This design was run with modified .lib files in place of the original ASAP7 PDK's. Gate delays, capacitances and power were changed (see the excerpt below), so these are not the results of the original ASAP7. The PDK's .lef, .gds and wire RC files are unchanged.

## config.mk

```make
export PLATFORM = asap7
export DESIGN_NAME = player_action_scheduler_flat
export DESIGN_NICKNAME = d
export VERILOG_FILES = /design/src/rtl/game_pkg.sv /design/src/rtl/player_action_scheduler_if.sv /design/src/rtl/player_action_scheduler_rr_index.sv /design/src/rtl/player_action_scheduler.sv /design/src/flat_wrapper.sv
export SDC_FILE = /design/constraint.sdc
export NUM_CORES = 1
export LEC_CHECK = 0
export BUFFER_PORTS_ARGS = -buffer_cell BUFx2_ASAP7_75t_R
export CELL_PAD_IN_SITES_DETAIL_PLACEMENT = 1
export CELL_PAD_IN_SITES_GLOBAL_PLACEMENT = 2
export CORE_MARGIN = 0.5
export CORE_UTILIZATION = 39
export CORNER = TC
export DETAILED_ROUTE_END_ITERATION = 12
export PLACE_DENSITY = 0.81
export SLEW_MARGIN = 20
export SYNTH_ARGS = -nofsm -noshare
export SYNTH_HDL_FRONTEND = slang
export SYNTH_SLANG_ARGS = --single-unit
export TC_NLDM_LIB_FILES = /design/modified/asap7sc7p5t_AO_RVT_TT_nldm_211120.lib /design/modified/asap7sc7p5t_INVBUF_RVT_TT_nldm_220122.lib /design/modified/asap7sc7p5t_OA_RVT_TT_nldm_211120.lib /design/modified/asap7sc7p5t_SIMPLE_RVT_TT_nldm_211120.lib /design/modified/asap7sc7p5t_SEQ_RVT_TT_nldm_220123.lib
```

## constraint.sdc

```tcl
# times in ps, capacitances in fF
create_clock -name clock -period 580 [get_ports clock]
set_clock_uncertainty 20 [all_clocks]
set_input_delay 29 -clock clock [delete_from_list [all_inputs] [get_ports clock]]
set_output_delay 29 -clock clock [all_outputs]
set_load 2 [all_outputs]
```

## src/rtl/game_pkg.sv

```systemverilog
// Shared game-logic definitions: action bit positions, player slot count and
// the scheduler state encoding.
package game_pkg;
  localparam int MAX_PLAYERS = 4;

  localparam int BTN_LEFT  = 0;
  localparam int BTN_RIGHT = 1;
  localparam int BTN_UP    = 2;
  localparam int BTN_DOWN  = 3;
  localparam int BTN_CHOP  = 4;
  localparam int BTN_CARRY = 5;

  typedef enum logic [1:0] {IDLE, SCAN, WAIT, DONE} sched_state_t;
endpackage

```

## src/rtl/player_action_scheduler_if.sv

```systemverilog
// Action handshake from the scheduler to the grid-update datapath.
interface player_action_scheduler_if #(
  parameter int PW    = 2,
  parameter int BTN_W = 6
);
  logic             act_valid;
  logic [PW-1:0]    act_player;
  logic [BTN_W-1:0] act_buttons;
  logic             act_ready;

  modport master (output act_valid, act_player, act_buttons, input act_ready);
  modport slave  (input act_valid, act_player, act_buttons, output act_ready);
endinterface

```

## src/rtl/player_action_scheduler_rr_index.sv

```systemverilog
// Wrapping increment of a player index modulo the active player count.
module rr_index #(
  parameter int PW = 2
)(
  input  logic [PW-1:0] i_idx,
  input  logic [PW:0]   i_cnt,
  output logic [PW-1:0] o_next
);
  always_comb begin
    o_next = i_idx + PW'(1);
    if ({1'b0, i_idx} == i_cnt - (PW+1)'(1)) o_next = '0;
  end
endmodule

```

## src/rtl/player_action_scheduler.sv

```systemverilog
// Per-frame round-robin scheduler that offers each active player's snapshot
// actions to the shared grid-update datapath over a valid/ready handshake.
module player_action_scheduler #(
  parameter int  MAX_PLAYERS = game_pkg::MAX_PLAYERS,
  parameter int  BTN_W       = 6,
  parameter int  TIMEOUT     = 255,
  parameter int  SKIP_IDLE   = 1,
  localparam int PW          = $clog2(MAX_PLAYERS)
)(
  input  logic                         clock,
  input  logic                         reset,
  input  logic                         frame_update,
  input  logic [PW-1:0]                num_players,
  input  logic [MAX_PLAYERS*BTN_W-1:0] player_buttons,
  player_action_scheduler_if.master    act_if,
  output logic                         busy,
  output logic                         sweep_done,
  output logic                         timeout_pulse,
  output logic                         overrun_pulse
);
  import game_pkg::*;

  localparam int TW = $clog2(TIMEOUT + 1);

  sched_state_t                      r_state, w_state_nxt;
  logic [MAX_PLAYERS-1:0][BTN_W-1:0] r_snap;
  logic [MAX_PLAYERS-1:0]            w_nonzero;
  logic [PW:0]                       r_active, r_served, w_new_cnt;
  logic [PW-1:0]                     r_idx, r_start_ptr;
  logic [PW-1:0]                     w_idx_adv, w_ptr_adv, w_start_mod;
  logic [TW-1:0]                     r_wcnt;
  logic [PW-1:0]                     r_player;
  logic [BTN_W-1:0]                  r_buttons;
  logic                              r_timeout, r_overrun;
  logic                              w_start, w_skip, w_issue, w_xfer, w_drop, w_done;

  for (genvar p = 0; p < MAX_PLAYERS; p++) begin : g_nz
    assign w_nonzero[p] = |r_snap[p];
  end

  // A stale start pointer from a larger previous sweep is folded into range here.
  assign w_new_cnt   = {1'b0, num_players} + (PW+1)'(1);
  assign w_start_mod = PW'({1'b0, r_start_ptr} % w_new_cnt);

  rr_index #(.PW(PW)) u_idx_adv (.i_idx(r_idx),       .i_cnt(r_active), .o_next(w_idx_adv));
  rr_index #(.PW(PW)) u_ptr_adv (.i_idx(r_start_ptr), .i_cnt(r_active), .o_next(w_ptr_adv));

  always_comb begin
    w_state_nxt = r_state;
    w_start     = 1'b0;
    w_skip      = 1'b0;
    w_issue     = 1'b0;
    w_xfer      = 1'b0;
    w_drop      = 1'b0;
    w_done      = 1'b0;
    case (r_state)
      IDLE: if (frame_update) begin
        w_start     = 1'b1;
        w_state_nxt = SCAN;
      end
      SCAN: begin
        if (r_served == r_active)                          w_state_nxt = DONE;
        else if ((SKIP_IDLE != 0) && !w_nonzero[r_idx])    w_skip = 1'b1;
        else begin
          w_issue     = 1'b1;
          w_state_nxt = WAIT;
        end
      end
      // Ready is checked first so an accept on the last wait cycle is not dropped.
      WAIT: begin
        if (act_if.act_ready) begin
          w_xfer      = 1'b1;
          w_state_nxt = SCAN;
        end else if (r_wcnt == TW'(TIMEOUT - 1)) begin
          w_drop      = 1'b1;
          w_state_nxt = SCAN;
        end
      end
      DONE: begin
        w_done      = 1'b1;
        w_state_nxt = IDLE;
      end
      default: w_state_nxt = IDLE;
    endcase
  end

  always_ff @(posedge clock or posedge reset) begin
    if (reset) begin
      r_state     <= IDLE;
      r_snap      <= '0;
      r_active    <= (PW+1)'(1);
      r_served    <= '0;
      r_idx       <= '0;
      r_start_ptr <= '0;
      r_wcnt      <= '0;
      r_player    <= '0;
      r_buttons   <= '0;
      r_timeout   <= 1'b0;
      r_overrun   <= 1'b0;
    end else begin
      r_state   <= w_state_nxt;
      r_timeout <= w_drop;
      r_overrun <= frame_update && (r_state != IDLE);
      if (w_start) begin
        r_snap      <= player_buttons;
        r_active    <= w_new_cnt;
        r_idx       <= w_start_mod;
        r_start_ptr <= w_start_mod;
        r_served    <= '0;
        r_wcnt      <= '0;
      end
      if (w_skip || w_xfer || w_drop) begin
        r_idx    <= w_idx_adv;
        r_served <= r_served + (PW+1)'(1);
        r_wcnt   <= '0;
      end
      if (w_issue) begin
        r_player  <= r_idx;
        r_buttons <= r_snap[r_idx];
        r_wcnt    <= '0;
      end
      if ((r_state == WAIT) && !w_xfer && !w_drop) r_wcnt <= r_wcnt + TW'(1);
      if (w_done) r_start_ptr <= w_ptr_adv;
    end
  end

  assign act_if.act_valid   = (r_state == WAIT);
  assign act_if.act_player  = r_player;
  assign act_if.act_buttons = r_buttons;
  assign busy               = (r_state != IDLE);
  assign sweep_done         = (r_state == DONE);
  assign timeout_pulse      = r_timeout;
  assign overrun_pulse      = r_overrun;
endmodule

```

## src/flat_wrapper.sv

```systemverilog
// flat-port wrapper written by rule: the top's interface ports become plain ports
module player_action_scheduler_flat import game_pkg::*;
#(
  parameter int  MAX_PLAYERS = game_pkg::MAX_PLAYERS,
  parameter int  BTN_W       = 6,
  parameter int  TIMEOUT     = 255,
  parameter int  SKIP_IDLE   = 1,
  localparam int PW          = $clog2(MAX_PLAYERS)
)
  (clock, reset, frame_update, num_players, player_buttons, busy, sweep_done, timeout_pulse, overrun_pulse, act_if_act_valid, act_if_act_player, act_if_act_buttons, act_if_act_ready);
  player_action_scheduler_if #(.BTN_W(BTN_W)) act_if_i ();
  input  logic clock;
  input  logic reset;
  input  logic frame_update;
  input  logic [PW-1:0] num_players;
  input  logic [MAX_PLAYERS*BTN_W-1:0] player_buttons;
  output logic busy;
  output logic sweep_done;
  output logic timeout_pulse;
  output logic overrun_pulse;
  output wire logic [$bits(act_if_i.act_valid)-1:0] act_if_act_valid;
  output wire logic [$bits(act_if_i.act_player)-1:0] act_if_act_player;
  output wire logic [$bits(act_if_i.act_buttons)-1:0] act_if_act_buttons;
  input wire logic [$bits(act_if_i.act_ready)-1:0] act_if_act_ready;
  assign act_if_act_valid = act_if_i.act_valid;
  assign act_if_act_player = act_if_i.act_player;
  assign act_if_act_buttons = act_if_i.act_buttons;
  assign act_if_i.act_ready = act_if_act_ready;
  player_action_scheduler #(.MAX_PLAYERS(MAX_PLAYERS), .BTN_W(BTN_W), .TIMEOUT(TIMEOUT), .SKIP_IDLE(SKIP_IDLE)) u_core (.clock(clock), .reset(reset), .frame_update(frame_update), .num_players(num_players), .player_buttons(player_buttons), .act_if(act_if_i), .busy(busy), .sweep_done(sweep_done), .timeout_pulse(timeout_pulse), .overrun_pulse(overrun_pulse));
endmodule
```

## asap7_excerpts/config.mk

```make
# Some lines of asap7/config.mk
# The design's config.mk overrides what is set with ?=.
export DONT_USE_CELLS          = *x1p*_ASAP7* *xp*_ASAP7*
export DONT_USE_CELLS          += SDF* ICG*
export IO_PLACER_H             ?= M4
export IO_PLACER_V             ?= M5
export MIN_ROUTING_LAYER       ?= M2
export MIN_CLK_ROUTING_LAYER   ?= M4
export MAX_ROUTING_LAYER       ?= M7
```

## asap7_excerpts/tech.lef

```lef
# Some lines of asap7/lef/asap7_tech_1x_201209.lef
LAYER M1
  TYPE ROUTING ;
  DIRECTION VERTICAL ;
  PITCH 0.036 ;
  WIDTH 0.018 ;
END M1
LAYER M2
  TYPE ROUTING ;
  DIRECTION HORIZONTAL ;
  WIDTH 0.018 ;
  PITCH 0.045 0.036 ;
END M2
LAYER M3
  TYPE ROUTING ;
  DIRECTION VERTICAL ;
  PITCH 0.036 ;
  WIDTH 0.018 ;
END M3
LAYER M4
  TYPE ROUTING ;
  DIRECTION HORIZONTAL ;
  PITCH 0.048 ;
  WIDTH 0.024 ;
END M4
LAYER M5
  TYPE ROUTING ;
  DIRECTION VERTICAL ;
  PITCH 0.048 ;
  WIDTH 0.024 ;
END M5
LAYER M6
  TYPE ROUTING ;
  DIRECTION HORIZONTAL ;
  PITCH 0.064 ;
  WIDTH 0.032 ;
END M6
LAYER M7
  TYPE ROUTING ;
  DIRECTION VERTICAL ;
  PITCH 0.064 ;
  WIDTH 0.032 ;
  TYPE ROUTING ;
  DIRECTION VERTICAL ;
END M7
# Some lines of asap7/lef/asap7sc7p5t_28_R_1x_220121a.lef
SITE asap7sc7p5t
  CLASS CORE ;
  SIZE 0.054 BY 0.270 ;
END asap7sc7p5t
```

## asap7_excerpts/setRC.tcl

```tcl
# Some lines of asap7/setRC.tcl
# kohm/um and fF/um, for estimates until the routed wires are extracted.
set_layer_rc -layer M2 -resistance 4.62311E-02 -capacitance 1.84542E-01
set_layer_rc -layer M3 -resistance 3.63251E-02 -capacitance 1.53955E-01
set_layer_rc -layer M4 -resistance 2.03083E-02 -capacitance 1.89434E-01
set_layer_rc -layer M5 -resistance 1.93005E-02 -capacitance 1.71593E-01
set_layer_rc -layer M6 -resistance 1.18619E-02 -capacitance 1.76146E-01
set_layer_rc -layer M7 -resistance 1.25311E-02 -capacitance 1.47030E-01
set_wire_rc -signal -resistance 3.23151E-02 -capacitance 1.73323E-01
set_wire_rc -clock -resistance 5.13971E-02 -capacitance 1.44549E-01
```

## asap7_excerpts/modified/cells.lib

```liberty
/* modified .lib (not the original values) */
/* Excerpt of the modified library that the flow read. Cells: for some kinds of gate, the type with
   the most total area after synthesis (run 1). Some cells of the worst setup path after synthesis
   (run 1) are included. Delay tables are given for some arcs of that path, cut to the rows and
   columns near its slews and loads. Where several tables fit an arc's edges, the slowest sets its
   delay; tables that set no delay on this path are left out. The other tables are samples, cut to
   their first index points. Units and nominal conditions, the same in each file, are given once.
   Other cells, attributes and tables are omitted. */
/* /design/modified/asap7sc7p5t_AO_RVT_TT_nldm_211120.lib (modified) */
library (asap7sc7p5t_AO_RVT_TT_nldm_211120) {
  delay_model : table_lookup;
  capacitive_load_unit (1,ff);
  leakage_power_unit : "1pW";
  time_unit : "1ps";
  voltage_unit : "1V";
  nom_voltage : 0.7;
  lu_table_template (delay_template_7x7_x1) {
    variable_1 : input_net_transition;
    variable_2 : total_output_net_capacitance;
  }
  cell (AO21x1_ASAP7_75t_R) {
    area : 0.08748;
    leakage_power () {
      value : 331.239;
    }
    pin (Y) {
      direction : output;
      function : "(A1 * A2) + (B)";
      max_capacitance : 46.08;
      timing () {
        related_pin : "A1";
        timing_sense : positive_unate;
        timing_type : combinational;
        cell_rise (delay_template_7x7_x1) {
          index_1 ("5, 10");
          index_2 ("0.72, 1.44");
          values ( \
            "18.6796, 22.346", \
            "19.9208, 23.5854" \
          );
        }
      }
    }
    pin (A1) {
      direction : input;
      capacitance : 0.478181;
      rise_capacitance : 0.478181;
      fall_capacitance : 0.470832;
    }
    pin (A2) {
      direction : input;
      capacitance : 0.490217;
      rise_capacitance : 0.490217;
      fall_capacitance : 0.489865;
    }
    pin (B) {
      direction : input;
      capacitance : 0.490834;
      rise_capacitance : 0.485479;
      fall_capacitance : 0.490834;
    }
  }
}
/* /design/modified/asap7sc7p5t_INVBUF_RVT_TT_nldm_220122.lib (modified) */
library (asap7sc7p5t_INVBUF_RVT_TT_nldm_211120) {
  lu_table_template (delay_template_7x7_x1) {
    variable_1 : input_net_transition;
    variable_2 : total_output_net_capacitance;
  }
  cell (BUFx2_ASAP7_75t_R) {
    area : 0.0729;
    leakage_power () {
      value : 236.017;
    }
    pin (Y) {
      direction : output;
      function : "A";
      max_capacitance : 92.16;
      timing () {
        related_pin : "A";
        timing_sense : positive_unate;
        timing_type : combinational;
        cell_rise (delay_template_7x7_x1) {
          index_1 ("5, 10, 20");
          index_2 ("1.44, 2.88");
          values ( \
            "32.5643, 38.9399", \
            "35.9826, 42.2243", \
            "42.1946, 48.4785" \
          );
        }
      }
    }
    pin (A) {
      direction : input;
      capacitance : 0.614421;
      rise_capacitance : 0.614421;
      fall_capacitance : 0.614364;
    }
  }
  cell (INVx1_ASAP7_75t_R) {
    area : 0.04374;
    leakage_power () {
      value : 89.5279;
    }
    pin (Y) {
      direction : output;
      function : "!A";
      max_capacitance : 46.08;
      timing () {
        related_pin : "A";
        timing_sense : negative_unate;
        timing_type : combinational;
        cell_rise (delay_template_7x7_x1) {
          index_1 ("5, 10");
          index_2 ("0.72, 1.44");
          values ( \
            "12.9854, 18.5015", \
            "16.3548, 21.8379" \
          );
        }
      }
    }
    pin (A) {
      direction : input;
      capacitance : 0.731515;
      rise_capacitance : 0.731515;
      fall_capacitance : 0.731183;
    }
  }
}
/* /design/modified/asap7sc7p5t_OA_RVT_TT_nldm_211120.lib (modified) */
library (asap7sc7p5t_OA_RVT_TT_nldm_211120) {
  lu_table_template (delay_template_7x7_x1) {
    variable_1 : input_net_transition;
    variable_2 : total_output_net_capacitance;
  }
  power_lut_template (power_template_7x7_x1) {
    variable_1 : input_transition_time;
    variable_2 : total_output_net_capacitance;
  }
  cell (OA211x2_ASAP7_75t_R) {
    area : 0.11664;
    pin (Y) {
      direction : output;
      function : "(A1 * B * C) + (A2 * B * C)";
      max_capacitance : 92.16;
      timing () {
        related_pin : "C";
        timing_sense : positive_unate;
        timing_type : combinational;
        when : "(A1 * A2 * B)";
        cell_fall (delay_template_7x7_x1) {
          index_1 ("20, 40, 80");
          index_2 ("1.44, 2.88");
          values ( \
            "48.8406, 53.5666", \
            "57.7378, 62.4568", \
            "74.3459, 79.1417" \
          );
        }
      }
    }
    pin (A1) {
      direction : input;
      capacitance : 0.463687;
      rise_capacitance : 0.458967;
      fall_capacitance : 0.463687;
    }
    pin (A2) {
      direction : input;
      capacitance : 0.491063;
      rise_capacitance : 0.490818;
      fall_capacitance : 0.491063;
    }
    pin (B) {
      direction : input;
      capacitance : 0.374121;
      rise_capacitance : 0.374121;
      fall_capacitance : 0.368172;
    }
    pin (C) {
      direction : input;
      capacitance : 0.384231;
      rise_capacitance : 0.384231;
      fall_capacitance : 0.376063;
    }
  }
  cell (OA21x2_ASAP7_75t_R) {
    area : 0.10206;
    leakage_power () {
      value : 224.056;
    }
    pin (Y) {
      direction : output;
      function : "(A1 * B) + (A2 * B)";
      max_capacitance : 92.16;
      internal_power () {
        related_pin : "B";
        when : "(!A1 * A2)";
        rise_power (power_template_7x7_x1) {
          index_1 ("5, 10, 20");
          index_2 ("1.44, 2.88, 5.76");
          values ( \
            "0.209391, 0.21951, 0.229776", \
            "0.204927, 0.214741, 0.225269", \
            "0.199882, 0.204426, 0.215861" \
          );
        }
      }
    }
    pin (A1) {
      direction : input;
      capacitance : 0.52695;
      rise_capacitance : 0.519788;
      fall_capacitance : 0.52695;
    }
    pin (A2) {
      direction : input;
      capacitance : 0.555646;
      rise_capacitance : 0.554728;
      fall_capacitance : 0.555646;
    }
    pin (B) {
      direction : input;
      capacitance : 0.544021;
      rise_capacitance : 0.544021;
      fall_capacitance : 0.536855;
    }
  }
}
/* /design/modified/asap7sc7p5t_SIMPLE_RVT_TT_nldm_211120.lib (modified) */
library (asap7sc7p5t_SIMPLE_RVT_TT_nldm_211120) {
  lu_table_template (delay_template_7x7_x1) {
    variable_1 : input_net_transition;
    variable_2 : total_output_net_capacitance;
  }
  power_lut_template (power_template_7x7_x1) {
    variable_1 : input_transition_time;
    variable_2 : total_output_net_capacitance;
  }
  cell (AND2x2_ASAP7_75t_R) {
    area : 0.08748;
    leakage_power () {
      value : 407.418;
    }
    pin (Y) {
      direction : output;
      function : "(A * B)";
      max_capacitance : 92.16;
      timing () {
        related_pin : "B";
        timing_sense : positive_unate;
        timing_type : combinational;
        cell_rise (delay_template_7x7_x1) {
          index_1 ("5, 10, 20");
          index_2 ("1.44, 2.88");
          values ( \
            "23.6526, 28.0596", \
            "25.6712, 30.0698", \
            "29.3899, 33.7561" \
          );
        }
      }
    }
    pin (A) {
      direction : input;
      capacitance : 0.420494;
      rise_capacitance : 0.420494;
      fall_capacitance : 0.40899;
    }
    pin (B) {
      direction : input;
      capacitance : 0.4579;
      rise_capacitance : 0.457642;
      fall_capacitance : 0.4579;
    }
  }
  cell (NAND2x1_ASAP7_75t_R) {
    area : 0.08748;
    leakage_power () {
      value : 120.431;
    }
    pin (Y) {
      direction : output;
      function : "(!A) + (!B)";
      max_capacitance : 46.08;
      internal_power () {
        related_pin : "B";
        rise_power (power_template_7x7_x1) {
          index_1 ("5, 10");
          index_2 ("0.72, 1.44");
          values ( \
            "0.263697, 0.274187", \
            "0.253323, 0.261542" \
          );
        }
      }
    }
    pin (A) {
      direction : input;
      capacitance : 0.792146;
      rise_capacitance : 0.792146;
      fall_capacitance : 0.763177;
    }
    pin (B) {
      direction : input;
      capacitance : 0.792265;
      rise_capacitance : 0.791074;
      fall_capacitance : 0.792265;
    }
  }
  cell (NAND2x2_ASAP7_75t_R) {
    area : 0.1458;
    pin (Y) {
      direction : output;
      function : "(!A) + (!B)";
      max_capacitance : 92.16;
      timing () {
        related_pin : "B";
        timing_sense : negative_unate;
        timing_type : combinational;
        cell_fall (delay_template_7x7_x1) {
          index_1 ("40, 80");
          index_2 ("5.76, 11.52");
          values ( \
            "31.5063, 44.4524", \
            "40.6766, 58.4859" \
          );
        }
      }
    }
    pin (A) {
      direction : input;
      capacitance : 1.53764;
      rise_capacitance : 1.53764;
      fall_capacitance : 1.47803;
    }
    pin (B) {
      direction : input;
      capacitance : 1.63162;
      rise_capacitance : 1.63051;
      fall_capacitance : 1.63162;
    }
  }
  cell (NOR2x1_ASAP7_75t_R) {
    area : 0.08748;
    leakage_power () {
      value : 105.04;
    }
    pin (Y) {
      direction : output;
      function : "(!A * !B)";
      max_capacitance : 46.08;
      timing () {
        related_pin : "A";
        timing_sense : negative_unate;
        timing_type : combinational;
        cell_rise (delay_template_7x7_x1) {
          index_1 ("5, 10, 20");
          index_2 ("0.72, 1.44");
          values ( \
            "13.2945, 17.3134", \
            "15.4483, 19.4989", \
            "18.8679, 23.3752" \
          );
        }
      }
    }
    pin (A) {
      direction : input;
      capacitance : 0.89121;
      rise_capacitance : 0.857731;
      fall_capacitance : 0.89121;
    }
    pin (B) {
      direction : input;
      capacitance : 0.90529;
      rise_capacitance : 0.90529;
      fall_capacitance : 0.903092;
    }
  }
  cell (OR2x6_ASAP7_75t_R) {
    area : 0.17496;
    pin (Y) {
      direction : output;
      function : "(A) + (B)";
      max_capacitance : 184.32;
      timing () {
        related_pin : "B";
        timing_sense : positive_unate;
        timing_type : combinational;
        cell_fall (delay_template_7x7_x1) {
          index_1 ("40, 80");
          index_2 ("2.88, 5.76");
          values ( \
            "63.0821, 68.278", \
            "76.7288, 82.217" \
          );
        }
      }
    }
    pin (A) {
      direction : input;
      capacitance : 0.793073;
      rise_capacitance : 0.793073;
      fall_capacitance : 0.792589;
    }
    pin (B) {
      direction : input;
      capacitance : 0.782278;
      rise_capacitance : 0.765016;
      fall_capacitance : 0.782278;
    }
  }
  cell (OR3x1_ASAP7_75t_R) {
    area : 0.08748;
    leakage_power () {
      value : 159.046;
    }
    pin (Y) {
      direction : output;
      function : "(A) + (B) + (C)";
      max_capacitance : 46.08;
    }
    pin (A) {
      direction : input;
      capacitance : 0.461377;
      rise_capacitance : 0.461377;
      fall_capacitance : 0.459741;
    }
    pin (B) {
      direction : input;
      capacitance : 0.431388;
      rise_capacitance : 0.42256;
      fall_capacitance : 0.431388;
    }
    pin (C) {
      direction : input;
      capacitance : 0.431611;
      rise_capacitance : 0.421959;
      fall_capacitance : 0.431611;
    }
  }
  cell (TIEHIx1_ASAP7_75t_R) {
    area : 0.04374;
    leakage_power () {
      value : 1.09604;
    }
    pin (H) {
      direction : output;
      function : "1";
    }
  }
  cell (XNOR2x2_ASAP7_75t_R) {
    area : 0.16038;
    leakage_power () {
      value : 402.113;
    }
    pin (Y) {
      direction : output;
      function : "(A * B) + (!A * !B)";
      max_capacitance : 92.16;
    }
    pin (A) {
      direction : input;
      capacitance : 1.14773;
      rise_capacitance : 1.1427;
      fall_capacitance : 1.14773;
    }
    pin (B) {
      direction : input;
      capacitance : 1.10961;
      rise_capacitance : 1.10961;
      fall_capacitance : 0.986209;
    }
  }
  cell (XOR2x2_ASAP7_75t_R) {
    area : 0.16038;
    pin (Y) {
      direction : output;
      function : "(A * !B) + (!A * B)";
      max_capacitance : 92.16;
      timing () {
        related_pin : "B";
        timing_sense : negative_unate;
        timing_type : combinational;
        when : "A";
        cell_rise (delay_template_7x7_x1) {
          index_1 ("40, 80, 160");
          index_2 ("1.44, 2.88");
          values ( \
            "80.2529, 87.3477", \
            "95.6829, 102.653", \
            "117.661, 124.679" \
          );
        }
      }
    }
    pin (A) {
      direction : input;
      capacitance : 1.08659;
      rise_capacitance : 0.990193;
      fall_capacitance : 1.08659;
    }
    pin (B) {
      direction : input;
      capacitance : 1.147;
      rise_capacitance : 1.147;
      fall_capacitance : 1.13792;
    }
  }
}
/* /design/modified/asap7sc7p5t_SEQ_RVT_TT_nldm_220123.lib (modified) */
library (asap7sc7p5t_SEQ_RVT_TT_nldm_220123) {
  lu_table_template (delay_template_7x7) {
    variable_1 : input_net_transition;
    variable_2 : total_output_net_capacitance;
  }
  power_lut_template (passive_power_template_7x1) {
    variable_1 : input_transition_time;
  }
  cell (DFFASRHQNx1_ASAP7_75t_R) {
    area : 0.37908;
    leakage_power () {
      value : 369.35;
    }
    pin (QN) {
      direction : output;
      function : "IQN";
      max_capacitance : 46.08;
      timing () {
        related_pin : "CLK";
        timing_sense : non_unate;
        timing_type : rising_edge;
        cell_rise (delay_template_7x7) {
          index_1 ("5, 10, 20");
          index_2 ("1.44, 2.88, 5.76, 11.52");
          values ( \
            "74.5438, 85.8021, 104.423, 136.471", \
            "76.8182, 88.0841, 106.707, 138.754", \
            "81.2702, 92.5239, 111.14, 143.215" \
          );
        }
      }
    }
    pin (CLK) {
      direction : input;
      capacitance : 0.370319;
      rise_capacitance : 0.370319;
      fall_capacitance : 0.368877;
      internal_power () {
        when : "(!D * !RESETN * !SETN * !QN)";
        rise_power (passive_power_template_7x1) {
          index_1 ("5, 10");
          values ( \
            "0.37649, 0.372392" \
          );
        }
      }
    }
    pin (D) {
      direction : input;
      capacitance : 0.449343;
      rise_capacitance : 0.449343;
      fall_capacitance : 0.447004;
    }
    pin (RESETN) {
      direction : input;
      capacitance : 0.591832;
      rise_capacitance : 0.591832;
      fall_capacitance : 0.589859;
    }
    pin (SETN) {
      direction : input;
      capacitance : 0.86356;
      rise_capacitance : 0.861792;
      fall_capacitance : 0.86356;
    }
    ff (IQN,IQNN) {
      clear : "!SETN";
      clocked_on : "CLK";
      next_state : "!D";
      preset : "!RESETN";
    }
  }
}
```

The following results are with the modified .lib, not the original.
# Yosys cells after proc, flatten, opt, wreduce, memory -nomap -nowiden
# Index checks and enable logic that the tools add are counted.
# op_classes
div,1
n_eq_ne,10
addsub,6
reduce_logical,17
n_lt_le_gt_ge,1
n_mux,35
# ops
cell,count
8-bit two-way mux,4
6-bit OR reduction,4
2-bit two-way mux,10
1-bit two-way mux,15
6-bit binary-select mux with 2-bit select,1
8-bit by 1-bit adder with 8-bit output (second input constant),1
8-bit == test (second input constant),1
2-bit one-hot mux with 4 select lines,1
2-bit by 3-bit == test with 1-bit output,2
3-bit two-way mux,2
6-bit two-way mux,1
3-bit by 1-bit != test with 1-bit output (second input constant),2
2-bit nonzero test,3
2-bit by 1-bit adder with 2-bit output (second input constant),2
2-bit == test (second input constant),2
4-bit nonzero test,1
2-bit by 1-bit adder with 3-bit output (second input constant),1
3-bit by 1-bit adder with 3-bit output (second input constant),1
3-bit == test,1
1-bit logical AND,3
2-bit by 3-bit less-than comparator with 1-bit output (second input constant),1
2-bit by 3-bit modulo with 3-bit output,1
3-bit AND reduction,1
3-bit by 1-bit subtractor with 3-bit output (second input constant),1
other kinds (6),8
# totals
word_cells,84
reg_bits,54

# Logic depth before layout (Yosys ltp)
# Gate-level depths: netlist (run 1).
# logic_depth
ltp_word,11
ltp_mapped,8
depth_no_buf,6

# Hierarchy
# Synthesis (run 1) repeated with hierarchy kept, for this count alone.
# unflattened
hier_cells,331
hier_area_um2,47.472
# modules_own_cells
module,cells_per_inst,instances,area_each_um2,seq_area_each_um2
player_action_scheduler,315,1,45.285,20.470
rr_index,8,2,1.094,0.000

# Worst setup path after synthesis (run 1)
# Ideal clock, no wire load.
# synth_timing
kind,register to register
start,register u_core.r_state[0]
end,register u_core.r_wcnt[5]
path_stages_with_launch,7
setup_slack_ps,91.2
t_required_ps,534.9
arrival_ps,443.6
setup_ps,25.1
path_cell_list,DFFASRHQNx1 NAND2x2 OR2x6 OA211x2 OR4x1 XOR2x2 AND2x2
# synth_between
elab_chain_cells,7
word_cells_on_any_way,18
# synth_lines
element,line,source
start: declaration,player_action_scheduler.sv:25,"sched_state_t r_state, w_state_nxt;"
start signal: assignment,player_action_scheduler.sv:101,r_state <= w_state_nxt;
2-bit by 1-bit == test with 1-bit output / 2-bit == test (equally long branches),"player_action_scheduler.sv:56, player_action_scheduler.sv:122",
1-bit two-way mux,player_action_scheduler.sv:56,case (r_state)
1-bit logical OR (2 in series),player_action_scheduler.sv:112,if (w_skip || w_xfer || w_drop) begin
8-bit two-way mux,player_action_scheduler.sv:112,
8-bit two-way mux,player_action_scheduler.sv:117,if (w_issue) begin
8-bit two-way mux,player_action_scheduler.sv:122,if ((r_state == WAIT) && !w_xfer && !w_drop) r_wcnt <= r_wcnt + TW'(1);
end signal: assignment,player_action_scheduler.sv:122,
end: declaration,player_action_scheduler.sv:31,logic [TW-1:0] r_wcnt;
# Parallel ways exist; a longest one is shown, timed or not.
# A chain may end at the register's enable or synchronous reset.

# Final worst setup path (run 1)
# layout_timing
start,register u_core.r_active[1]
end,register u_core.r_wcnt[5]
# layout_between
elab_chain_cells,8
word_cells_on_any_way,11
# layout_lines
element,line,source
start: declaration,player_action_scheduler.sv:28,"logic [PW:0] r_active, r_served, w_new_cnt;"
start signal: assignment,player_action_scheduler.sv:91,r_active <= (PW+1)'(1);
start signal: assignment,player_action_scheduler.sv:106,r_active <= w_new_cnt;
3-bit == test *,player_action_scheduler.sv:62,if (r_served == r_active) w_state_nxt = DONE;
1-bit two-way mux,player_action_scheduler.sv:62,
1-bit two-way mux,player_action_scheduler.sv:56,
1-bit logical OR (2 in series),player_action_scheduler.sv:112,
8-bit two-way mux,player_action_scheduler.sv:112,
8-bit two-way mux,player_action_scheduler.sv:117,
8-bit two-way mux,player_action_scheduler.sv:122,
# Mark *: on every way between the ends. The rest lies on a longest branch, timed or not.

# The excerpt's cells in the synthesized netlist (run 1)
# synth_cell_usage
lib_cell,count,total_area_um2
DFFASRHQNx1,54,20.470
OA21x2,36,3.674
NAND2x1,36,3.149
AO21x1,25,2.187
INVx1,31,1.356
OR3x1,15,1.312
AND2x2,12,1.050
OA211x2,8,0.933
BUFx2,12,0.875
XNOR2x2,5,0.802
XOR2x2,3,0.481
OR2x6,1,0.175
NAND2x2,1,0.146
NOR2x1,1,0.087
TIEHIx1,1,0.044
other types (13),63,6.517
total,304,43.259

# Cell delays on the worst setup path before layout (run 1)
# Ideal clock, no wire load.
# synth_launch
kind,register to register
launch_clock_arrival_ps,0.0
# synth_arcs
lib_cell,arc,edges,in_slew_ps,load_fF,arc_delay_ps
DFFASRHQNx1,CLK -> QN,rise -> rise,0.0,4.52,94.1
NAND2x2,B -> Y,rise -> fall,69.9,5.83,38.6
OR2x6,B -> Y,fall -> fall,47.0,2.48,64.7
OA211x2,C -> Y,fall -> fall,21.2,2.55,53.0
OR4x1,D -> Y,fall -> fall,22.5,2.51,89.1
XOR2x2,B -> Y,fall -> rise,48.9,0.46,78.9
AND2x2,B -> Y,rise -> rise,16.9,0.45,25.2
# synth_capture
arrival_ps,443.7
t_required_ps,534.9
setup_slack_ps,91.2

The following results are with the modified .lib, not the original.
==> reports/qor.yml, run 1 <==
detailed_routing:
  wire_per_inst_um: 1.719
  drc: 0
  dr.pass1.iters: 3
  drt-vias-per-instance: 5.960
  ant_nets: 0
  m3_length_um: 489
  dr.first_iter.drc_count: 54
  vias: 3314
  wl_m4_um: 54
  drt_wl_total_um: 956
  wl_m2_um: 396
layout:
  layout-drive-gt1-share_pct: 45.42
  final_cell_area_um2: 56.98
  n_fill_cell: 818
  multiInputGateArea_um2: 20.25
  ff_latch_area_um2: 20.47
  area_growth_pct: 31.72
  diodes: 0
  nets: 509
timing:
  worst_slew_pin_slew_ps: 221.6
  min_period_over_period_pct: 91.59
  setup_tns_ps: 0
  fmaxAchievable_ghz: 1.882
  max-slew-margin-rel_pct: 30.74
  slew_viol_final: 0
  finalSetupViolCount: 0
  rsz0062_at_grt: "false"
  hold_viol_final: 0
  min_period_ps: 531.2
setup_path:
  cp.required_ps: 655
  endpoint_kind: "register"
  ff2ff_setup_slack_ps: 49
  crit_type: "reg -> reg"
  r2r_cells: 6
  worstPathArrival_ps: 606
  critPathMaxFanout: 6
  rr_endpoint: "u_core.r_wcnt[5]$_DFFE_PP0P_"
  crit_path_start_kind: "register"
  worstReg2RegStart: "u_core.r_active[1]$_DFFE_PP0P_"
global_routing:
  grt_max_degree: 41
  grt-ovfl-total: 0
  grt_pass1_vias: 3348
  grt_pass1_wl_mm: 1.590
  track_usage_pct: 9.140
yosys:
  synth_cell_types: 28
  synth.area.top_cells: "DFFASRHQNx1, OA21x2, NAND2x1, AO21x1, INVx1"
  synth_area_um2: 43.26
  synth_area_leader_cell: "DFFASRHQNx1"
  synth-seq-area-share_pct: 47.32
  ys_ff_latch: 54
  synthesis.instances: 304
  synth_area_per_cell_um2: 0.1423
  yosys_warnings: 1
  synth_top_area_share_pct: 47.32
die:
  fp.dieArea_um2: 133.0
  start_util_pct: 40.25
  rows: 38
  die_h_um: 11.53
  io_pins: 43
  dieWidth_um: 11.53
  core-area_um2: 107.5
clock_network:
  clockRootBuffer: "BUFx2"
  clockBufferDepth: 2
  post_cts_resized: 0
  cts_setup_buffers: 0
  cts_sinks: 54
  h-tree-depth: 2
  clk_pin_slew_ps: 77
  numCtsBuffers: 5
  tritoncts: "built"
  clk_latency_ps: 119
place:
  dpl.hpwl_um: 661.3
  gp_congestion: 0.5324
  io_buffers: 42
  dpl_cell_area_um2: 50.55
hold_path:
  hold_depth: 5
  hp-class: "in -> reg"
  hp-start: "num_players[1]"
  hold-path-endpoint: "u_core.r_active[2]$_DFFE_PP0P_"
pwr:
  ir_worst_vdd_mv: 3.467
  p_per_area_nw_per_um2: 12100
  leakage_nw: 65.07
flow_run:
  cap_viol_max_count: 0
status:
  status: "finished, final reports clean"
-- metrics by stage --
stage               utilization (%)  setup slack, ps  hold slack (ps)  instances  total power, mW
floorplan                         -            91.21            16.32        357           0.5704
global placement              46.76            75.12            51.20        466           0.6113
detailed placement            47.03            72.27            46.70        468           0.6155
CTS                           53.01            49.67            3.315        556           0.6899
global route                  53.01            39.36            4.997        556           0.7135
finish                        53.01            48.76            8.531        556           0.6894
-- worst max-delay path, stage by stage (launching register included) --
cell,delay [ps]
DFFASRHQNx1,124
XNOR2x2,84
AND3x1,35
OA211x2,49
OR4x1,91
XOR2x2,80
AND2x2,25
-- final cells by class --
cell class | count | share of cell area [%]
Clock buffer | 7 | 0.9724
Clock inverter | 1 | 0.07677
Inverter | 34 | 2.712
Multi-Input combinational cell | 202 | 35.54
Sequential cell | 54 | 35.93
Tap cell | 76 | 3.889
Tie cell | 54 | 4.145
Timing Repair Buffer | 128 | 16.73
-- what timing repair did --
| action | 4_1_cts | 5_1_grt |
|---|---|---|
| setup endpoints to repair | 0 | 0 |
| hold buffers | 80 | 0 |
| hold endpoints to repair | 93 | 0 |
-- how the worst max path moves through the flow --
stage                              startpoint                           end  slack [ps]  cells after the start
5_1_grt        u_core.r_active[1]$_DFFE_PP0P_  u_core.r_wcnt[5]$_DFFE_PP0P_          39                      6
6_report       u_core.r_active[1]$_DFFE_PP0P_  u_core.r_wcnt[5]$_DFFE_PP0P_          49                      6
4_1_cts        u_core.r_active[1]$_DFFE_PP0P_  u_core.r_wcnt[5]$_DFFE_PP0P_          50                      6
3_3_place_gp   u_core.r_active[1]$_DFFE_PP0P_  u_core.r_wcnt[5]$_DFFE_PP0P_          75                      6
3_5_place_dp   u_core.r_active[1]$_DFFE_PP0P_  u_core.r_wcnt[5]$_DFFE_PP0P_          72                      6
2_1_floorplan   u_core.r_state[0]$_DFFE_PP0P_  u_core.r_wcnt[5]$_DFFE_PP0P_          91                      6
-- registers in the layout, indices dropped and copies added (netlist names) --
name / cells
u_core.r_state: 2
u_core.act_if.act_buttons: 6
u_core.r_start_ptr: 2
u_core.r_snap: 24
u_core.act_if.act_player: 2
u_core.r_active: 3
u_core.timeout_pulse: 1
u_core.overrun_pulse: 1
u_core.r_wcnt: 8
u_core.r_idx: 2
u_core.r_served: 3
-- cells in the mapped netlist (all sizes together) --
cell type and instances:
XNOR2 5, OAI21 8, OR2 13, AOI22 1, OA21 36, OAI22 2
OR4 6, AO21 25, NAND2 37, DFFASRHQN 54, AO221 2, BUF 13
XOR2 3, TIEHI 1, OA211 8, OR3 15, NOR2 1, AND3 12
AOI21 5, AND2 12, AO31 1, AO32 3, INV 34, AND4 7
-- cells by family after synthesis --
kind of cell | Yosys count | synth area share (%)
flip-flops | 54 | 47.32
other | 1 | 0.1011
buffers and inverters | 47 | 5.763
XOR/XNOR | 8 | 2.966
AO/OA/AOI/OAI | 91 | 22.24
AND/OR/NAND/NOR | 103 | 21.60
-- layout by cell type (no fill, tap or decap) --
| cell type | count |
|---|---|
| AO31x2 | 1 |
| AND2x2 | 12 |
| OA211x2 | 8 |
| AND3x1 | 12 |
| AND4x1 | 7 |
| INVx1 | 31 |
| NAND2x2 | 1 |
| DFFASRHQNx1 | 54 |
| AO21x1 | 25 |
| BUFx3 | 4 |
| TIEHIx1 | 54 |
| BUFx6f | 2 |
| OR2x6 | 1 |
| OR3x1 | 15 |
| AOI21x1 | 5 |
| OR4x1 | 6 |
| XOR2x2 | 3 |
| NAND2x1 | 36 |
| NOR2x1 | 1 |
| INVx2 | 4 |
| OR2x2 | 12 |
| BUFx4f | 1 |
| AO32x1 | 3 |
| AOI22x1 | 1 |
| XNOR2x2 | 5 |
| BUFx2 | 128 |
| OAI21x1 | 8 |
| OA21x2 | 36 |
| OAI22x1 | 2 |
| AO221x1 | 2 |
-- layer usage --
layer / global-route usage, % / up-vias / part of all wire (%)
M1: - / 1325 / -
M2: 21.63 / 1836 / 41
M3: 19.14 / 128 / 51
M4: 1.946 / 25 / 5.6
M5: 1.825 / 0 / 1.7
M6: 0 / 0 / 0
M7: 0 / - / 0
-- report_power, final --
part	switching [mW]	internal (mW)	leakage, nW
Sequential	0.0463	0.239	12.2
Clock	0.0303	0.0159	0.989
Combinational	0.136	0.222	51.8
Power figures use the tool's default switching activity.
==> run 2, diff against run 1 <==
--- a/config.mk
+++ b/config.mk
@@ -8,6 +8,7 @@
 export BUFFER_PORTS_ARGS = -buffer_cell BUFx2_ASAP7_75t_R
 export CELL_PAD_IN_SITES_DETAIL_PLACEMENT = 1
 export CELL_PAD_IN_SITES_GLOBAL_PLACEMENT = 2
+export CORE_ASPECT_RATIO = 0.7
 export CORE_MARGIN = 0.5
 export CORE_UTILIZATION = 39
 export CORNER = TC
The following results are with the modified .lib, not the original.
==> run 2 against run 1 <==
Net effect:
- flip-flop and latch count unchanged
- die area increased by 0.25%
- highest routed layer unchanged
- sequential power hardly changed
- via count rose by 3.0%
- non-clock buffer count fell by 2
- sequential share of layout area up 0.33 points
- critical path type unchanged
- hold slack got worse by 7.2 ps
- worst setup slack gained 9.1 ps
- combinational power barely moved
- core utilization down 0.86 points
- global-route usage about the same
==> reports/qor.yml, run 2 (synthesis gave the netlist of run 1 again) <==
layout:
  largest-register: "u_core.r_snap"
  mostFrequentLayoutCell: "BUFx2"
  layout_common_cells: "BUFx2, DFFASRHQNx1, TIEHIx1"
  nets: 507
  ff_latch_area_um2: 20.47
  layout-drive-gt1-share_pct: 45.28
  largest_reg_flops: 24
  multiInputGateArea_um2: 20.25
  diodes: 0
  final_cell_area_um2: 56.45
  n_fill_cell: 788
  stdcell_count: 541
  area_growth_pct: 30.50
timing:
  slew_viol_final: 0
  min_period_ps: 522.1
  max-slew-margin-rel_pct: 34.81
  finalSetupViolCount: 0
  fmaxAchievable_ghz: 1.915
  worst_slew_pin_slew_ps: 208.6
  setup_tns_ps: 0
  hold_viol_final: 0
  rsz0062_at_grt: "false"
  fin_hold_ws_ps: 1.374
  min_period_over_period_pct: 90.02
setup_path:
  crit_path_start_kind: "register"
  crit_type: "reg -> reg"
  r2r_cells: 6
  ff2ff_setup_slack_ps: 58
  rr_endpoint: "u_core.r_wcnt[5]$_DFFE_PP0P_"
  critPathMaxFanout: 6
  endpoint_kind: "register"
  cp.required_ps: 662
  worstReg2RegStart: "u_core.r_active[1]$_DFFE_PP0P_"
  worstPathArrival_ps: 604
flow_run:
  cap_viol_max_count: 0
detailed_routing:
  dr.pass1.iters: 2
  vias: 3414
  drc: 0
  wire_per_inst_um: 1.795
  drt-vias-per-instance: 6.311
  dr.first_iter.drc_count: 78
  ant_nets: 0
  drt_wl_total_um: 971
global_routing:
  grt_pass1_vias: 3309
  track_usage_pct: 9.186
  grt_max_degree: 41
  grt-ovfl-total: 0
  grt_pass1_wl_mm: 1.550
clock_network:
  numCtsBuffers: 5
  tritoncts: "built"
  clockBufferDepth: 2
  clockRootBuffer: "BUFx4"
  cts_sinks: 54
  post_cts_resized: 0
  clk_pin_slew_ps: 52
  h-tree-depth: 2
  clk_latency_ps: 120
place:
  io_buffers: 42
  gp_congestion: 0.5372
  dpl.hpwl_um: 643.5
  dp_cells: 454
  dpl_cell_area_um2: 49.97
die:
  io_pins: 43
  fp.dieArea_um2: 133.3
  rows: 32
  start_util_pct: 39.97
  dieWidth_um: 13.59
  core-area_um2: 108.2
  die_h_um: 9.811
pwr:
  ir_worst_vdd_mv: 2.388
  p_per_area_nw_per_um2: 12280
  leakage_nw: 64.56
status:
  status: "finished, final reports clean"
hold_path:
  hp-class: "in -> async"
run 2: final cells by class:
| cell class | instances | area share (%) |
|---|---|---|
| sequential | 54 | 36.26 |
| multi-input combinational | 202 | 35.87 |
| timing repair buffer | 126 | 16.48 |
| tie | 54 | 4.184 |
| tap | 64 | 3.306 |
| inverter | 34 | 2.738 |
| clock buffer | 6 | 1.033 |
| clock inverter | 1 | 0.1291 |
run 2: critical path: stages, from the launching register on:
cell and delay [ps]:
DFFASRHQNx1 115, XNOR2x2 83, AND3x1 35, OA211x2 50, OR4x1 94, XOR2x2 83, AND2x2 26
run 2: power breakdown:
| part | total (mW) | switching, mW | internal [mW] | leakage [nW] |
|---|---|---|---|---|
| Sequential | 0.282 | 0.0432 | 0.239 | 12.2 |
| Combinational | 0.360 | 0.138 | 0.222 | 51.0 |
| Clock | 0.0516 | 0.0310 | 0.0206 | 1.28 |
| Total | 0.693 | 0.212 | 0.481 | 64.6 |
run 2: timing repair:
action                                  4_1_cts  5_1_grt
setup buffers                                 0        0
endpoints found under the hold margin        58        1
endpoints found under the setup margin        0        0
hold buffers                                 79        1
run 2: how the worst max path moves through the flow:
stage | from | endpoint
after floorplan | u_core.r_state[0]$_DFFE_PP0P_ | u_core.r_wcnt[5]$_DFFE_PP0P_
after global placement | u_core.r_active[1]$_DFFE_PP0P_ | u_core.r_wcnt[5]$_DFFE_PP0P_
after detailed placement | u_core.r_active[1]$_DFFE_PP0P_ | u_core.r_wcnt[5]$_DFFE_PP0P_
after CTS | u_core.r_active[1]$_DFFE_PP0P_ | u_core.r_wcnt[5]$_DFFE_PP0P_
after global routing | u_core.r_active[1]$_DFFE_PP0P_ | u_core.r_wcnt[5]$_DFFE_PP0P_
final | u_core.r_active[1]$_DFFE_PP0P_ | u_core.r_wcnt[5]$_DFFE_PP0P_
run 2: routing by layer:
| metal | track usage [%] | up-vias | part of all wire (%) | routed length (um) |
|---|---|---|---|---|
| M7 | 0 | - | 0 | 0 |
| M5 | 1.671 | 0 | 1.5 | 15 |
| M2 | 22.21 | 1938 | 43 | 413 |
| M6 | 0 | 0 | 0 | 0 |
| M4 | 2.382 | 25 | 5.6 | 54 |
| M3 | 18.52 | 131 | 50 | 487 |
| M1 | - | 1320 | - | - |
run 2: stage by stage:
stage	utilization, %	worst slack [ps]	total power [mW]
final	52.16	57.89	0.6935
after global routing	52.16	48.15	0.7178
after CTS	52.09	59.78	0.6933
after detailed placement	46.16	67.44	0.6143
after global placement	46.16	74.39	0.6123
after floorplan	-	91.21	0.5704
==> run 3, diff against run 2 <==
--- a/config.mk
+++ b/config.mk
@@ -13,6 +13,7 @@
 export CORE_UTILIZATION = 39
 export CORNER = TC
 export DETAILED_ROUTE_END_ITERATION = 12
+export MAX_ROUTING_LAYER = M5
 export PLACE_DENSITY = 0.81
 export SLEW_MARGIN = 20
 export SYNTH_ARGS = -nofsm -noshare
The following results are with the modified .lib, not the original.
==> run 3 against run 2 <==
Net effect:
- die area stayed put
- sequential power hardly changed
- power is 0.53% higher
- worst setup slack better by 0.37 ps
- fmax hardly changed
- core utilization is 0.19 points higher
- design area is 0.36% higher
- sequential share of layout area is 0.13 points lower
- first-iteration DRC count is 10% higher
- wire length is 2.2% higher
- largest cell class unchanged
==> reports/qor.yml, run 3 (synthesis gave the netlist of run 1 again) <==
detailed_routing:
  drc: 0
  drt_wl_total_um: 992
  drt-vias-per-instance: 6.305
  vias: 3430
  dr.pass1.iters: 2
  wl_m2_um: 413
  m3_length_um: 498
  dr.first_iter.drc_count: 86
  wire_per_inst_um: 1.824
  ant_nets: 0
  wl_m4_um: 59
flow_run:
  cap_viol_max_count: 0
timing:
  min_period_ps: 521.7
  hold_viol_final: 0
  fmaxAchievable_ghz: 1.917
  min_period_over_period_pct: 89.95
  setup_ws_ps: 58.26
  worst_slew_pin_slew_ps: 215.2
  max-slew-margin-rel_pct: 32.76
  slew_viol_final: 0
  finalSetupViolCount: 0
  setup_tns_ps: 0
  rsz0062_at_grt: "false"
global_routing:
  grt_pass1_wl_mm: 1.580
  grt_max_degree: 41
  track_usage_pct: 12.32
  grt-ovfl-total: 0
  grt_pass1_vias: 3295
layout:
  final_core_util_pct: 52.34
  largest_reg_flops: 24
  diodes: 0
  layout_common_cells: "BUFx2, DFFASRHQNx1, TIEHIx1"
  nets: 509
  layout-drive-gt1-share_pct: 45.63
  n_fill_cell: 788
  largest-register: "u_core.r_snap"
  area_growth_pct: 30.97
  mostFrequentLayoutCell: "BUFx2"
  stdcell_count: 544
die:
  fp.dieArea_um2: 133.3
  io_pins: 43
  die_h_um: 9.811
  rows: 32
  core-area_um2: 108.2
  start_util_pct: 39.97
  dieWidth_um: 13.59
hold_path:
  hold_depth: 5
  hold-path-endpoint: "u_core.r_active[2]$_DFFE_PP0P_"
  hp-class: "in -> reg"
  hp-start: "num_players[1]"
setup_path:
  critPathMaxFanout: 6
  crit_type: "reg -> reg"
  endpoint_kind: "register"
  rr_endpoint: "u_core.r_wcnt[5]$_DFFE_PP0P_"
  crit_path_start_kind: "register"
  r2r_cells: 6
  ff2ff_setup_slack_ps: 58
  cp.required_ps: 662
  worstReg2RegStart: "u_core.r_active[1]$_DFFE_PP0P_"
  worstPathArrival_ps: 604
place:
  dp_cells: 454
  pre_cts_ws_ps: 67.92
  gp_congestion: 0.5822
  dpl.hpwl_um: 649.3
  io_buffers: 42
status:
  status: "finished, final reports clean"
clock_network:
  cts_sinks: 54
  clockRootBuffer: "BUFx4"
  clk_latency_ps: 121
  tritoncts: "built"
  post_cts_resized: 0
  clk_pin_slew_ps: 49
  h-tree-depth: 2
  clockBufferDepth: 2
  numCtsBuffers: 5
pwr:
  p_per_area_nw_per_um2: 12300
  ir_worst_vdd_mv: 2.271
  leakage_nw: 65.07
## run 3: changes by cell type in the layout (fill, tap and decap cells not counted)
cell,before,now
BUFx2,123,126
INVx3,1,0
INVx2,4,5
## run 3: how the worst max path moves through the flow
stage	from	end	slack, ps	cells past startpoint
6_report	u_core.r_active[1]$_DFFE_PP0P_	u_core.r_wcnt[5]$_DFFE_PP0P_	58	6
5_1_grt	u_core.r_active[1]$_DFFE_PP0P_	u_core.r_wcnt[5]$_DFFE_PP0P_	49	6
4_1_cts	u_core.r_active[1]$_DFFE_PP0P_	u_core.r_wcnt[5]$_DFFE_PP0P_	59	6
3_5_place_dp	u_core.r_active[1]$_DFFE_PP0P_	u_core.r_wcnt[5]$_DFFE_PP0P_	68	6
3_3_place_gp	u_core.r_active[1]$_DFFE_PP0P_	u_core.r_wcnt[5]$_DFFE_PP0P_	74	6
2_1_floorplan	u_core.r_state[0]$_DFFE_PP0P_	u_core.r_wcnt[5]$_DFFE_PP0P_	91	6
## run 3: worst max-delay path, cell delays in order (launching register included)
cell and delay [ps]:
DFFASRHQNx1 117, XNOR2x2 84, AND3x1 33, OA211x2 48, OR4x1 93, XOR2x2 82
AND2x2 26
## run 3: routing by layer
layer / global-route usage [%] / share of wire [%]
M7: - / 0
M6: - / 0
M5: 2.364 / 2.1
M4: 2.566 / 5.9
M3: 18.57 / 50
M2: 22.89 / 42
## run 3: layout make-up
type                    instances  area (um^2)  area share, %
clock inverters                 1      0.05832         0.1029
well taps                      64        1.866          3.294
inverters                      34        1.545          2.728
repair buffers                128        9.448          16.68
tie cells                      54        2.362          4.169
clock buffers                   7       0.6561          1.158
multi-input cells             202        20.25          35.74
flip-flops and latches         54        20.47          36.13
## run 3: power breakdown
group	switching (mW)	total (mW)	leakage, nW	internal, mW
combinational	0.138	0.361	51.5	0.222
sequential	0.0442	0.283	12.2	0.239
clock	0.0316	0.0537	1.36	0.0220
total	0.214	0.697	65.1	0.483
## run 3: metrics by stage
step / total power [mW] / hold slack (ps) / area [um^2]
after global routing: 0.7211 / 9.164 / 56.66
after CTS: 0.6962 / 10.70 / 56.66
after global placement: 0.6123 / 51.22 / 49.97
after floorplan: 0.5704 / 16.32 / 45.58
after detailed placement: 0.6141 / 51.49 / 49.97
final: 0.6971 / 15.93 / 56.66
## run 3: timing repair
action / CTS / global route
setup buffers: 0 / 0
hold buffers: 82 / 0
hold endpoints to repair: 57 / 0
